==> src/rtl/uart_frame_ctrl.sv <==
// Turns the UART receiver byte stream into checksum-validated 64-bit price frames.
// Accepted frames go out on a valid/ready register; good and error counts are kept.
module uart_frame_ctrl #(
  parameter int         CLK_HZ       = 50_000_000,
  parameter int         BAUD         = 115200,
  parameter int         TIMEOUT_BITS = 20,
  parameter logic [7:0] SYNC_BYTE    = 8'hA5
) (
  input  logic        clk,
  input  logic        reset,
  input  logic [7:0]  rx_byte,
  input  logic        rx_valid,
  input  logic        rx_frame_err,
  output logic [63:0] frame_data,
  output logic        frame_valid,
  input  logic        frame_ready,
  output logic        crc_err,
  output logic        timeout_err,
  output logic        link_err,
  output logic        overflow_err,
  output logic [15:0] good_cnt,
  output logic [15:0] err_cnt
);

  localparam int TIMEOUT_CYC = TIMEOUT_BITS * (CLK_HZ / BAUD);
  localparam int TW          = $clog2(TIMEOUT_CYC + 1);
  localparam logic [TW-1:0] TMO_LAST = TW'(TIMEOUT_CYC - 1);

  typedef enum logic [1:0] {
    HUNT    = 2'd0,
    PAYLOAD = 2'd1,
    CHECK   = 2'd2
  } state_t;

  function automatic logic [7:0] xor_acc(input logic [7:0] acc, input logic [7:0] b);
    return acc ^ b;
  endfunction

  state_t          r_state;
  state_t          w_state_nxt;
  logic [2:0]      r_idx;
  logic [TW-1:0]   r_tmo;
  logic [7:0]      r_xor;
  logic [63:0]     r_shift;
  logic [63:0]     r_frame_data;
  logic            r_frame_valid;
  logic            r_crc_err;
  logic            r_timeout_err;
  logic            r_link_err;
  logic            r_overflow_err;
  logic [15:0]     r_good_cnt;
  logic [15:0]     r_err_cnt;

  logic            w_tmo_term;
  logic            w_start;
  logic            w_take;
  logic            w_commit;
  logic            w_crc;
  logic            w_tmo;
  logic            w_link;
  logic            w_load;
  logic            w_ovf;
  logic            w_xfer;
  logic            w_err_any;

  // Next-state decode plus one-cycle event strobes for the datapath and outputs
  always_comb begin
    w_state_nxt = r_state;
    w_start     = 1'b0;
    w_take      = 1'b0;
    w_commit    = 1'b0;
    w_crc       = 1'b0;
    w_tmo       = 1'b0;
    w_link      = 1'b0;
    w_tmo_term  = (r_tmo == TMO_LAST);
    case (r_state)
      HUNT: begin
        if (rx_valid && !rx_frame_err && (rx_byte == SYNC_BYTE)) begin
          w_start     = 1'b1;
          w_state_nxt = PAYLOAD;
        end else begin
          w_state_nxt = HUNT;
        end
      end
      PAYLOAD: begin
        if (rx_valid) begin
          if (rx_frame_err) begin
            w_link      = 1'b1;
            w_state_nxt = HUNT;
          end else begin
            w_take      = 1'b1;
            w_state_nxt = (r_idx == 3'd7) ? CHECK : PAYLOAD;
          end
        end else if (w_tmo_term) begin
          w_tmo       = 1'b1;
          w_state_nxt = HUNT;
        end else begin
          w_state_nxt = PAYLOAD;
        end
      end
      CHECK: begin
        if (rx_valid) begin
          if (rx_frame_err) begin
            w_link = 1'b1;
          end else if (rx_byte == r_xor) begin
            w_commit = 1'b1;
          end else begin
            w_crc = 1'b1;
          end
          w_state_nxt = HUNT;
        end else if (w_tmo_term) begin
          w_tmo       = 1'b1;
          w_state_nxt = HUNT;
        end else begin
          w_state_nxt = CHECK;
        end
      end
      default: begin
        w_state_nxt = HUNT;
      end
    endcase
  end

  // A new frame may replace the held one only if the consumer takes the old one this cycle
  always_comb begin
    w_xfer    = r_frame_valid && frame_ready;
    w_load    = w_commit && (!r_frame_valid || frame_ready);
    w_ovf     = w_commit && r_frame_valid && !frame_ready;
    w_err_any = w_crc || w_tmo || w_link || w_ovf;
  end

  // FSM state register
  always_ff @(posedge clk or negedge reset) begin
    if (!reset) begin
      r_state <= HUNT;
    end else begin
      r_state <= w_state_nxt;
    end
  end

  // Payload assembly, running checksum and inter-byte timeout counter
  always_ff @(posedge clk or negedge reset) begin
    if (!reset) begin
      r_idx   <= 3'd0;
      r_tmo   <= '0;
      r_xor   <= 8'h00;
      r_shift <= 64'h0;
    end else begin
      if (w_state_nxt == HUNT || rx_valid) begin
        r_tmo <= '0;
      end else begin
        r_tmo <= r_tmo + 1'b1;
      end
      if (w_start) begin
        r_idx <= 3'd0;
        r_xor <= 8'h00;
      end else if (w_take) begin
        r_shift <= {r_shift[55:0], rx_byte};
        r_xor   <= xor_acc(r_xor, rx_byte);
        r_idx   <= r_idx + 3'd1;
      end else begin
        r_idx <= r_idx;
      end
    end
  end

  // Output frame register, error pulses and statistics
  always_ff @(posedge clk or negedge reset) begin
    if (!reset) begin
      r_frame_data   <= 64'h0;
      r_frame_valid  <= 1'b0;
      r_crc_err      <= 1'b0;
      r_timeout_err  <= 1'b0;
      r_link_err     <= 1'b0;
      r_overflow_err <= 1'b0;
      r_good_cnt     <= 16'd0;
      r_err_cnt      <= 16'd0;
    end else begin
      if (w_load) begin
        r_frame_data  <= r_shift;
        r_frame_valid <= 1'b1;
        r_good_cnt    <= r_good_cnt + 16'd1;
      end else if (w_xfer) begin
        r_frame_valid <= 1'b0;
      end else begin
        r_frame_valid <= r_frame_valid;
      end
      r_crc_err      <= w_crc;
      r_timeout_err  <= w_tmo;
      r_link_err     <= w_link;
      r_overflow_err <= w_ovf;
      if (w_err_any) begin
        r_err_cnt <= r_err_cnt + 16'd1;
      end else begin
        r_err_cnt <= r_err_cnt;
      end
    end
  end

  assign frame_data   = r_frame_data;
  assign frame_valid  = r_frame_valid;
  assign crc_err      = r_crc_err;
  assign timeout_err  = r_timeout_err;
  assign link_err     = r_link_err;
  assign overflow_err = r_overflow_err;
  assign good_cnt     = r_good_cnt;
  assign err_cnt      = r_err_cnt;

endmodule

==> config.mk <==
export PLATFORM = asap7
export DESIGN_NAME = uart_frame_ctrl
export DESIGN_NICKNAME = d
export VERILOG_FILES = /design/src/rtl/uart_frame_ctrl.sv
export SDC_FILE = /design/constraint.sdc
export NUM_CORES = 1
export LEC_CHECK = 0
export BUFFER_PORTS_ARGS = -buffer_cell BUFx2_ASAP7_75t_R
export CAP_MARGIN = 20
export CELL_PAD_IN_SITES_DETAIL_PLACEMENT = 1
export CELL_PAD_IN_SITES_GLOBAL_PLACEMENT = 2
export CORE_MARGIN = 1.2
export CORE_UTILIZATION = 41
export CORNER = BC
export CTS_CLUSTER_SIZE = 16
export DETAILED_ROUTE_END_ITERATION = 16
export PLACE_DENSITY = 0.83
export SYNTH_ARGS = -nofsm -noshare
export SYNTH_HDL_FRONTEND = slang
export SYNTH_SLANG_ARGS = --single-unit
==> constraint.sdc <==
# times in ps, capacitances in fF
create_clock -name clk -period 250 [get_ports clk]
set_input_delay 37.5 -clock clk [delete_from_list [all_inputs] [get_ports clk]]
set_output_delay 37.5 -clock clk [all_outputs]
set_load 5 [all_outputs]
==> results of run 1 <==
[routing by layer]
layer / global-route usage (%) / vias to the layer above / part of all wire, %
M3: 15.7 / 317 / 51
M2: 18.0 / 4575 / 41
M1: - / 2955 / -
M5: 1.83 / 0 / 2.7
M6: 0 / 0 / 0
M7: 0 / - / 0
M4: 2.20 / 75 / 6.0
[through the flow]
| stage | hold slack [ps] | total power [mW] | std cells | util, % |
|---|---|---|---|---|
| final | 2.21 | 1.94 | 1266 | 51.1 |
| after global routing | 0.0804 | 2.00 | 1266 | 51.1 |
| after CTS | 0.0930 | 1.95 | 1261 | 51.0 |
| after detailed placement | 40.9 | 1.01 | 1221 | 48.9 |
| after global placement | 40.7 | 1.01 | 1221 | 48.9 |
| after floorplan | 20.6 | 0.962 | 979 | - |
[registers in the layout, indices dropped and copies added, names as in the netlist]
signal        cells
frame_data       64
r_shift          64
err_cnt          16
good_cnt         16
r_tmo            14
r_xor             8
r_idx             3
r_state           2
crc_err           1
frame_valid       1
link_err          1
overflow_err      1
timeout_err       1
[worst min path at each step]
stage	cells after the start	from	slack, ps	to
after floorplan	0	reset	21	crc_err
after global placement	1	r_shift[57]	41	r_shift[57]
after detailed placement	1	r_shift[59]	41	r_shift[59]
after CTS	3	reset	0.09	r_tmo[11]
after global routing	3	rx_byte[2]	0.08	r_shift[2]
final	4	frame_ready	2	frame_valid
[timing repair]
action	CTS	global route
hold buffers	8	4
setup buffers	0	1
hold endpoints to repair	34	7
endpoints found under the setup margin	0	2
[kinds of logic after synthesis]
family | Yosys count
AO/OA/AOI/OAI | 147
other | 1
AND/OR/NAND/NOR | 249
XOR/XNOR | 48
buffers and inverters | 151
flip-flops | 192
[layout by cell type (no fill, tap or decap), types with 6 or more instances in the layout]
cell type | netlist | layout
DFFASRHQNx1 | 192 | 192
TIEHIx1 | 1 | 192
BUFx2 | 30 | 126
INVx1 | 117 | 117
NAND2x1 | 90 | 90
OA21x2 | 76 | 76
AND2x2 | 73 | 73
AOI21x1 | 51 | 51
XNOR2x2 | 28 | 28
BUFx3 | 1 | 27
OR3x1 | 17 | 17
OR4x1 | 17 | 16
BUFx10 | 0 | 16
AND3x1 | 15 | 15
OR2x2 | 11 | 11
XOR2x2 | 10 | 10
XNOR2x1 | 10 | 10
AO21x1 | 9 | 9
OR5x1 | 9 | 9
BUFx6f | 2 | 9
OAI21x1 | 7 | 7
NOR2x1 | 6 | 6
AND4x1 | 7 | 6
INVx5 | 0 | 6
[worst max-delay path, cell delays in order, from the launching register on]
cell         delay [ps]
DFFASRHQNx1          51
BUFx3                21
XOR2x2               24
AND4x1               23
AND4x2               35
BUFx6f               20
BUFx6f               21
NAND2x1               9
OA21x2               13
[cell type report]
cell class                 instances  area [sq um]  share of cell area, %
sequential                       192          72.8                   47.0
tap                              128          3.73                   2.41
clock buffer                      22          4.10                   2.64
multi-input combinational        444          46.3                   29.9
tie                              192          8.40                   5.42
inverter                         117          5.12                   3.30
timing repair buffer             161          12.8                   8.27
clock inverter                    10          1.72                   1.11
[power groups by stage]
stage	Combinational [mW]	Sequential (mW)	Clock [mW]
floorplan	0.104	0.857	0
global placement	0.152	0.860	0
detailed placement	0.153	0.860	0
CTS	0.156	0.840	0.959
global route	0.169	0.840	0.996
finish	0.158	0.839	0.948
==> metrics.md, run 1 <==
| Metric | Value |
|---|---|
| Primary FF master, synth | `DFFASRHQNx1` |
| Post-synth cell types | `30` |
| Compound-gate portion of the synthesized area | `about an eighth` |
| # IOs | `approximately 110` |
| Placement Cell Area | `148 sq um` |
| Min Clock Period, post-route | `239 ps` |
| Fraction of layout cells with a size suffix above 1 | `between 30% and 40%` |
| Routed len/inst | `between 1.5 and 2 um` |
| Pre-CTS setup slack | `~5.0 ps` |
| Routability cong. | `between 0.5 and 0.6` |
| Fillcell total | `2002` |
| HP Class | `in -> reg` |
| Fin nets | `around 1100` |
| Area contributors post-synth | `DFFASRHQNx1, NAND2x1, OA21x2` |
| RSZ-0062 raised after global routing | `no` |
| HPWL Detailed | `1770 um` |
| PD cells | `~13000 nW/um^2` |
| Post-route cell area | `155 sq um` |
| Crit path kind | `reg -> reg` |
| Async SR Flop Fraction | `100%` |
| Chip height | `20.0 um` |
| Worst Skew | `roughly 7.8 ps` |
| DIE AREA | `approximately 400 sq um` |
| Synthesized-area fraction occupied by adder cells | `0%` |
| Detailed Route WL | `approximately 2400 um` |
| Post-synthesis register bit count | `between 150 and 200` |
| H-tree depth | `4` |
| DR DRC count | `0` |
| Combinational family with the most area after synthesis | `simple AND/OR/NAND/NOR gates` |
| Max VDD drop | `4660 uV` |
| CP Launch Type | `register` |
| Clk root buf | `BUFx4` |
| Die Span X | `between 15 and 20 um` |
| Final period util | `a little over nine tenths` |
| RR Startpoint | `r_xor[5]` |
| Switch Pwr | `approximately 0.58 mW` |
| Synthesized area per cell | `around 0.16 sq um` |
| Overall Global Routing Usage | `~7.7%` |
| Post-synth top area share | `a little under three fifths` |
| CP Data Arrival Time | `between 200 and 300 ps` |
| Reg clk slew, reported paths | `roughly 17 ps` |
| Max frequency | `4.18 GHz` |
| Vias in the first global route | `between 7000 and 8000` |
| CP Launch Point | `r_xor[5]` |
| CTS max path bufs | `2` |
| Max-Cap Viols | `0` |
| CTS tree | `built` |
| Slew HR | `54.4%` |
| First DRT Iteration DRCs | `about 130` |
| Mapped Area | `between 100 and 150 sq um` |
| Final setup fails | `0` |
| FP Rows | `between 60 and 70` |
| Internal | `roughly 1.4 mW` |
| Largest net degree at the start of global routing | `75` |
| R2r endpoint | `frame_data[13]` |
| Synthesis Warnings | `1` |
| Sequential Power Share | `between 40% and 50%` |
| Setup TNS | `0 ps` |
| R2R depth | `8` |
| Diodes inserted | `0` |
| Clock Power Share | `48.7%` |
| Combinational fraction of design power | `under 10%` |
| Worst slew pin tran | `roughly 150 ps` |
| Via count | `roughly 7900` |
| # resized after CTS | `0` |
| Grt ovf | `0` |
| Initial Util | `41.9%` |
| Slew Limit Fails | `0` |
| Count leader, synth | `DFFASRHQNx1` |
| Final ANT Viol Nets | `0` |
| Status | `finished clean` |
| CTS sink cnt | `between 150 and 200` |
| Commonest cells in the netlist | `DFFASRHQNx1, INVx1, NAND2x1` |
| Simple-Gate Fraction of Synth Area | `between 15 and 20%` |
| Flop-to-flop setup slack | `11 ps` |
| CP max FO | `14` |
| Area grow syn2layout | `22.1%` |
| WL M3 | `about 1200 um` |
| Total core area | `303 sq um` |
| CP Data Required Time | `approximately 310 ps` |
| Static leakage | `86.3 nW` |
| Final setup margin | `10.8 ps` |
| Clock latency on the worst-skew pair | `around 68 ps` |
| # port buffers | `~110` |
| Post-synth top area cell | `DFFASRHQNx1` |
| Setup crit end | `frame_data[13]` |
| Vias per Instance | `between 6 and 7` |
| Mapped Cells | `slightly below 800` |
| M2 WL | `~990 um` |
| Crit end category | `register` |
| Final Hold Viols | `0` |
| First-pass GRT wire length | `4020 um` |
| Xor/xnor cell area share of the yosys netlist | `between 6 and 7%` |
| CTS Buf Count | `17` |
| Sw Ratio | `around 30%` |
| WL M4 | `between 100 and 150 um` |
| Sequential area share after synthesis | `57.3%` |
| Drt pass-1 iters | `2` |
Note: power is estimated with default switching activity, not from simulation.
==> run 2: changes to the inputs <==
--- a/config.mk
+++ b/config.mk
@@ -5,6 +5,7 @@
 export SDC_FILE = /design/constraint.sdc
 export NUM_CORES = 1
 export LEC_CHECK = 0
+export ABC_AREA = 1
 export BUFFER_PORTS_ARGS = -buffer_cell BUFx2_ASAP7_75t_R
 export CAP_MARGIN = 20
 export CELL_PAD_IN_SITES_DETAIL_PLACEMENT = 1
@@ -14,7 +15,8 @@
 export CORNER = BC
 export CTS_CLUSTER_SIZE = 16
 export DETAILED_ROUTE_END_ITERATION = 16
-export PLACE_DENSITY = 0.83
+export PLACE_DENSITY = 0.84
+export SKIP_CTS_REPAIR_TIMING = 1
 export SYNTH_ARGS = -nofsm -noshare
 export SYNTH_HDL_FRONTEND = slang
 export SYNTH_SLANG_ARGS = --single-unit
==> run 2 against run 1 <==
  * Critical path depth is 2 lower
  * First-iteration DRC count is 50% higher
  * Largest power group unchanged
  * Clock power is 2% higher
  * Critical path type unchanged
  * Register-to-register slack better by 3 ps
  * Synthesized cell count is 18% higher
  * Worst hold slack better by 3.2 ps
  * Maximum frequency is 1.2% higher
  * Clock skew is 0.76 ps lower
  * Global-route usage is 0.32 points lower
  * Clock-buffer cell count is 2 lower
  * Worst setup slack better by 2.8 ps
  * Design area is 6.8% higher
==> metrics.md, run 2 <==
| Metric | Value |
|---|---|
| CTS sink cnt | `192 (unchanged)` |
| Final Hold Viols | `0 (unchanged)` |
| Max VDD drop | `5160 uV (was 4660 uV)` |
| Max frequency | `4.23 GHz (was 4.18 GHz)` |
| HPWL Detailed | `1910 um (was 1770 um)` |
| Worst Skew | `7.08 ps (was 7.84 ps)` |
| Crit path kind | `reg -> reg (unchanged)` |
| CP max FO | `64 (was 14)` |
| Die Span X | `20.7 um (was 20.0 um)` |
| Async SR Flop Fraction | `100% (unchanged)` |
| Detailed Route WL | `2570 um (was 2440 um)` |
| Slew HR | `53.0% (was 54.4%)` |
| PD cells | `13100 nW/um^2 (was 12500 nW/um^2)` |
| CTS tree | `built (unchanged)` |
| CP Launch Type | `register (unchanged)` |
| Post-synthesis register bit count | `192 (unchanged)` |
| Reg clk slew, reported paths | `16 ps (was 17 ps)` |
| Grt ovf | `0 (unchanged)` |
| Status | `finished clean (unchanged)` |
| Mapped Cells | `926 (was 788)` |
| # IOs | `114 (unchanged)` |
| Area grow syn2layout | `20.0% (was 22.1%)` |
| Final setup margin | `13.6 ps (was 10.8 ps)` |
| Setup TNS | `0 ps (unchanged)` |
| Mapped Area | `138 sq um (was 127 sq um)` |
| Post-synth top area cell | `DFFASRHQNx1 (unchanged)` |
| Area contributors post-synth | `DFFASRHQNx1, NOR2x1, NAND2x1 (was DFFASRHQNx1, NAND2x1, OA21x2)` |
| Fin nets | `1261 (was 1138)` |
| Overall Global Routing Usage | `7.39% (was 7.71%)` |
| Max-Cap Viols | `0 (unchanged)` |
| Min Clock Period, post-route | `236 ps (was 239 ps)` |
| Via count | `8515 (was 7922)` |
| CTS Buf Count | `17 (unchanged)` |
| Total Power | `2.17 mW (was 1.94 mW)` |
| Drt pass-1 iters | `4 (was 2)` |
| CP Data Required Time | `301 ps (was 308 ps)` |
| CTS max path bufs | `2 (unchanged)` |
| Most frequent cells in the layout | `DFFASRHQNx1, TIEHIx1, INVx1, BUFx2, NOR2x1 (was DFFASRHQNx1, TIEHIx1, BUFx2, INVx1, NAND2x1)` |
| H-tree depth | `4 (unchanged)` |
| Primary FF master, synth | `DFFASRHQNx1 (unchanged)` |
| Clk root buf | `BUFx4 (unchanged)` |
| Final ANT Viol Nets | `0 (unchanged)` |
| Final period util | `94.6% (was 95.7%)` |
| Chip height | `20.7 um (was 20.0 um)` |
| Count leader, synth | `DFFASRHQNx1 (unchanged)` |
| DR DRC count | `0 (unchanged)` |
| WHS | `5.43 ps (was 2.21 ps)` |
| Crit end category | `register (unchanged)` |
| Routed len/inst | `1.84 um (was 1.93 um)` |
| Routability cong. | `0.530 (was 0.529)` |
| Post-synth cell types | `27 (was 30)` |
| Static leakage | `88.3 nW (was 86.3 nW)` |
| First DRT Iteration DRCs | `200 (was 133)` |
| Post-synth top area share | `52.7% (was 57.3%)` |
| RSZ-0062 raised after global routing | `no (unchanged)` |
| Final setup fails | `0 (unchanged)` |
| First-pass GRT wire length | `4170 um (was 4020 um)` |
| DIE AREA | `430 sq um (was 400 sq um)` |
| Fin util | `50.2% (was 51.1%)` |
| Initial Util | `41.8% (was 41.9%)` |
| Vias in the first global route | `8231 (was 7682)` |
| Worst slew pin tran | `150 ps (was 146 ps)` |
| FP Rows | `67 (was 64)` |
| Total core area | `330 sq um (was 303 sq um)` |
| Commonest cells in the netlist | `DFFASRHQNx1, INVx1, NOR2x1 (was DFFASRHQNx1, INVx1, NAND2x1)` |
| Slew Limit Fails | `0 (unchanged)` |
| Clock latency on the worst-skew pair | `67 ps (was 68 ps)` |
| HP Class | `in -> reg (unchanged)` |
| Synthesis Warnings | `1 (unchanged)` |
| Largest net degree at the start of global routing | `65 (was 75)` |
| Diodes inserted | `0 (unchanged)` |
| # port buffers | `113 (unchanged)` |
| Sequential area share after synthesis | `52.7% (was 57.3%)` |
| Fraction of layout cells with a size suffix above 1 | `26.2% (was 34.9%)` |
| Synthesized area per cell | `0.149 sq um (was 0.161 sq um)` |
| Pre-CTS setup slack | `21.3 ps (was 5.00 ps)` |
| CP Data Arrival Time | `288 ps (was 298 ps)` |
| Vias per Instance | `6.10 (was 6.26)` |
==> run 2: path summary, 6_finish.rpt <==
check | start | end | slack [ps] | depth (start not counted)
worst max-delay path | r_state[0] | frame_data[41] | 14 | 6
worst min-delay path | rx_byte[5] | r_shift[5] | 5 | 3
worst max register to register | r_state[0] | frame_data[41] | 14 | 6
worst min register to register | r_shift[2] | r_shift[10] | 38 | 1
max in group asynchronous | reset | r_shift[62] | 171 | 5
min in group asynchronous | reset | r_shift[24] | 9 | 4
==> run 2: logic make-up after synthesis <==
kind of cell / Yosys count / share of synthesized area, %
AOI/OAI and AO/OA: 191 / 13.7
and+or+nand+nor: 299 / 20.7
other: 1 / 0.0317
DFF: 192 / 52.7
buffers and inverters: 195 / 7.30
xor gates and xnor gates: 48 / 5.58
==> run 2: worst max-delay path, stage by stage (launching register included) <==
cell and delay (ps):
DFFASRHQNx1 56, INVx1 10, OR4x1 30, INVx2 14, AND4x2 35, BUFx24 25
OA21x2 27
==> run 2: cell type report <==
type / count / area [sq um]
clock buffer: 20 / 3.91
clock inverter: 12 / 2.49
fill: 2248 / 165
inverter: 159 / 7.07
multi-input combinational: 538 / 55.1
sequential: 192 / 72.8
tap: 134 / 3.91
tie: 192 / 8.40
timing repair buffer: 148 / 11.9
==> run 2: power by group <==
group          switching (mW)  total, mW  internal (mW)
Clock                   0.485      0.964          0.479
Sequential             0.0587      0.916          0.858
Combinational           0.167      0.294          0.127
Total                   0.711       2.17           1.46
==> run 2: routing by layer <==
metal | share of wire (%) | wire, um | up-vias | global-route usage (%)
M1 | - | - | 3288 | -
M2 | 41 | 1040 | 4875 | 16.7
M3 | 51 | 1310 | 283 | 15.4
M4 | 6.1 | 157 | 69 | 2.14
M5 | 2.3 | 58 | 0 | 1.76
M6 | 0 | 0 | 0 | 0
M7 | 0 | 0 | - | 0
==> run 2: stage by stage <==
step / instance area, sq um / instances
after floorplan: 146 / 1117
after global placement: 158 / 1350
after global routing: 166 / 1395
final: 166 / 1395
after detailed placement: 158 / 1350
after CTS: 165 / 1382
==> run 3: changes to the inputs <==
--- a/config.mk
+++ b/config.mk
@@ -16,7 +16,9 @@
 export CTS_CLUSTER_SIZE = 16
 export DETAILED_ROUTE_END_ITERATION = 16
 export PLACE_DENSITY = 0.84
+export REMOVE_ABC_BUFFERS = 1
 export SKIP_CTS_REPAIR_TIMING = 1
+export SLEW_MARGIN = 10
 export SYNTH_ARGS = -nofsm -noshare
 export SYNTH_HDL_FRONTEND = slang
 export SYNTH_SLANG_ARGS = --single-unit
==> run 3 against run 2 <==
  * Via count shrank 0.13%
  * Worst hold slack lost 3.0 ps
  * Critical endpoint is now err_cnt[5]
  * Clock power shrank 3.2%
  * Non-clock buffer count grew 9
  * Highest routed layer unchanged
  * Largest cell class unchanged
  * Utilization shrank 0.097 points
  * Die area is the same
  * Clock-buffer cell count grew 4
==> metrics.md, run 3 (synthesis gave the netlist of run 2 again) <==
| Metric | Value |
|---|---|
| Status | `finished clean (unchanged)` |
| CP max FO | `6 (was 64)` |
| Slew Limit Fails | `0 (unchanged)` |
| CTS sink cnt | `192 (unchanged)` |
| Most frequent cells in the layout | `DFFASRHQNx1, TIEHIx1, INVx1, BUFx2, NOR2x1 (unchanged)` |
| Clock latency on the worst-skew pair | `64 ps (was 67 ps)` |
| Crit path kind | `reg -> reg (unchanged)` |
| RSZ-0062 raised after global routing | `no (unchanged)` |
| Pre-CTS setup slack | `25.5 ps (was 21.3 ps)` |
| H-tree depth | `4 (unchanged)` |
| HP Class | `in -> reg (unchanged)` |
| Setup crit end | `err_cnt[5] (was frame_data[41])` |
| Routability cong. | `0.541 (was 0.530)` |
| Crit end category | `register (unchanged)` |
| Clk root buf | `BUFx4 (unchanged)` |
| RR Startpoint | `r_state[1] (was r_state[0])` |
| Static leakage | `88.9 nW (was 88.3 nW)` |
| Final Hold Viols | `0 (unchanged)` |
| Reg clk slew, reported paths | `17 ps (was 16 ps)` |
| Die Span X | `20.7 um (unchanged)` |
| Largest net degree at the start of global routing | `65 (unchanged)` |
| Chip height | `20.7 um (unchanged)` |
| CP Launch Type | `register (unchanged)` |
| CP Data Arrival Time | `279 ps (was 288 ps)` |
| Fin nets | `1270 (was 1261)` |
| Min Clock Period, post-route | `230 ps (was 236 ps)` |
| Max VDD drop | `5320 uV (was 5160 uV)` |
| Overall Global Routing Usage | `7.20% (was 7.39%)` |
| Initial Util | `41.8% (unchanged)` |
| DR DRC count | `0 (unchanged)` |
| Final setup fails | `0 (unchanged)` |
| # IOs | `114 (unchanged)` |
| Worst Skew | `5.05 ps (was 7.08 ps)` |
| Via count | `8504 (was 8515)` |
| Vias in the first global route | `8260 (was 8231)` |
| R2r endpoint | `err_cnt[5] (was frame_data[41])` |
| Post-Layout Cell Count | `1402 (was 1395)` |
| CP Data Required Time | `299 ps (was 301 ps)` |
| Routed len/inst | `1.76 um (was 1.84 um)` |
| Flop-to-flop setup slack | `20 ps (was 14 ps)` |
| Worst slew pin tran | `141 ps (was 150 ps)` |
| Total core area | `330 sq um (unchanged)` |
| First DRT Iteration DRCs | `154 (was 200)` |
| CP Launch Point | `r_state[1] (was r_state[0])` |
| Total Power | `2.14 mW (was 2.17 mW)` |
| Final setup margin | `20.5 ps (was 13.6 ps)` |
| Drt pass-1 iters | `4 (unchanged)` |
| Vias per Instance | `6.07 (was 6.10)` |
| FP Rows | `67 (unchanged)` |
| Fraction of layout cells with a size suffix above 1 | `26.7% (was 26.2%)` |
| CTS tree | `built (unchanged)` |
| Fin util | `50.1% (was 50.2%)` |
| Max-Cap Viols | `0 (unchanged)` |
| Detailed Route WL | `2460 um (was 2570 um)` |
| R2R depth | `11 (was 6)` |
| HPWL Detailed | `1830 um (was 1910 um)` |
| Slew HR | `55.9% (was 53.0%)` |
| Final period util | `91.8% (was 94.6%)` |
| # port buffers | `113 (unchanged)` |
| CTS max path bufs | `2 (unchanged)` |
| Placed insts | `1361 (was 1350)` |
| CTS Buf Count | `17 (unchanged)` |
| First-pass GRT wire length | `4060 um (was 4170 um)` |
| Grt ovf | `0 (unchanged)` |
| Diodes inserted | `0 (unchanged)` |
| WHS | `2.46 ps (was 5.43 ps)` |
| Max frequency | `4.36 GHz (was 4.23 GHz)` |
| DIE AREA | `430 sq um (unchanged)` |
| Final ANT Viol Nets | `0 (unchanged)` |
| Area grow syn2layout | `19.7% (was 20.0%)` |
| PD cells | `13000 nW/um^2 (was 13100 nW/um^2)` |
## run 3: changes by cell type in the layout (fill, tap and decap cells not counted), sizes merged
cell and delta:
BUF +13, CKINVDC -5, INV -1
## run 3: metrics by stage
| step | TNS (ps) | instance area (sq um) |
|---|---|---|
| finish | 0 | 165 |
| global route | 0 | 165 |
| CTS | 0 | 164 |
| detailed placement | 0 | 159 |
| global placement | 0 | 159 |
| floorplan | -25419 | 143 |
## run 3: cell type report
cell class,count,area [sq um]
clock buffer,24,4.51
clock inverter,6,0.758
fill,2260,165
inverter,159,7.07
multi-input combinational,538,55.1
sequential,192,72.8
tap,134,3.91
tie,192,8.40
timing repair buffer,157,12.7
## run 3: worst min-delay path by stage
stage / start / end / slack, ps / cells after the start
2_1_floorplan: reset / crc_err / 21 / 0
3_3_place_gp: err_cnt[9] / err_cnt[9] / 40 / 1
3_5_place_dp: err_cnt[9] / err_cnt[9] / 40 / 1
4_1_cts: reset / frame_data[46] / -16 / 1
5_1_grt: rx_frame_err / link_err / 0.2 / 3
6_report: frame_ready / frame_valid / 2 / 3
## run 3: worst max-delay path, stage by stage, from the launching register on
cell and delay [ps]:
DFFASRHQNx1 50, INVx2 14, NOR2x2 13, INVx2 11
NAND2x1 15, NAND3x1 20, INVx2 9, AOI21x1 14
NAND2x1 21, BUFx3 25, NOR2x1 8, AO21x1 12
## run 3: routing by layer
| metal | global-route usage (%) | routed length (um) | vias to the layer above |
|---|---|---|---|
| M1 | - | - | 3304 |
| M2 | 16.7 | 1040 | 4837 |
| M3 | 14.6 | 1210 | 292 |
| M4 | 2.13 | 153 | 71 |
| M5 | 1.86 | 60 | 0 |
| M6 | 0 | 0 | 0 |
| M7 | 0 | 0 | - |
## run 3: power by group
part           total, mW  internal [mW]  switching, mW  leakage, nW
Combinational      0.296          0.130          0.167         63.1
Sequential         0.915          0.859         0.0560         21.3
Clock              0.933          0.510          0.422         4.63
Total               2.14           1.50          0.645         88.9
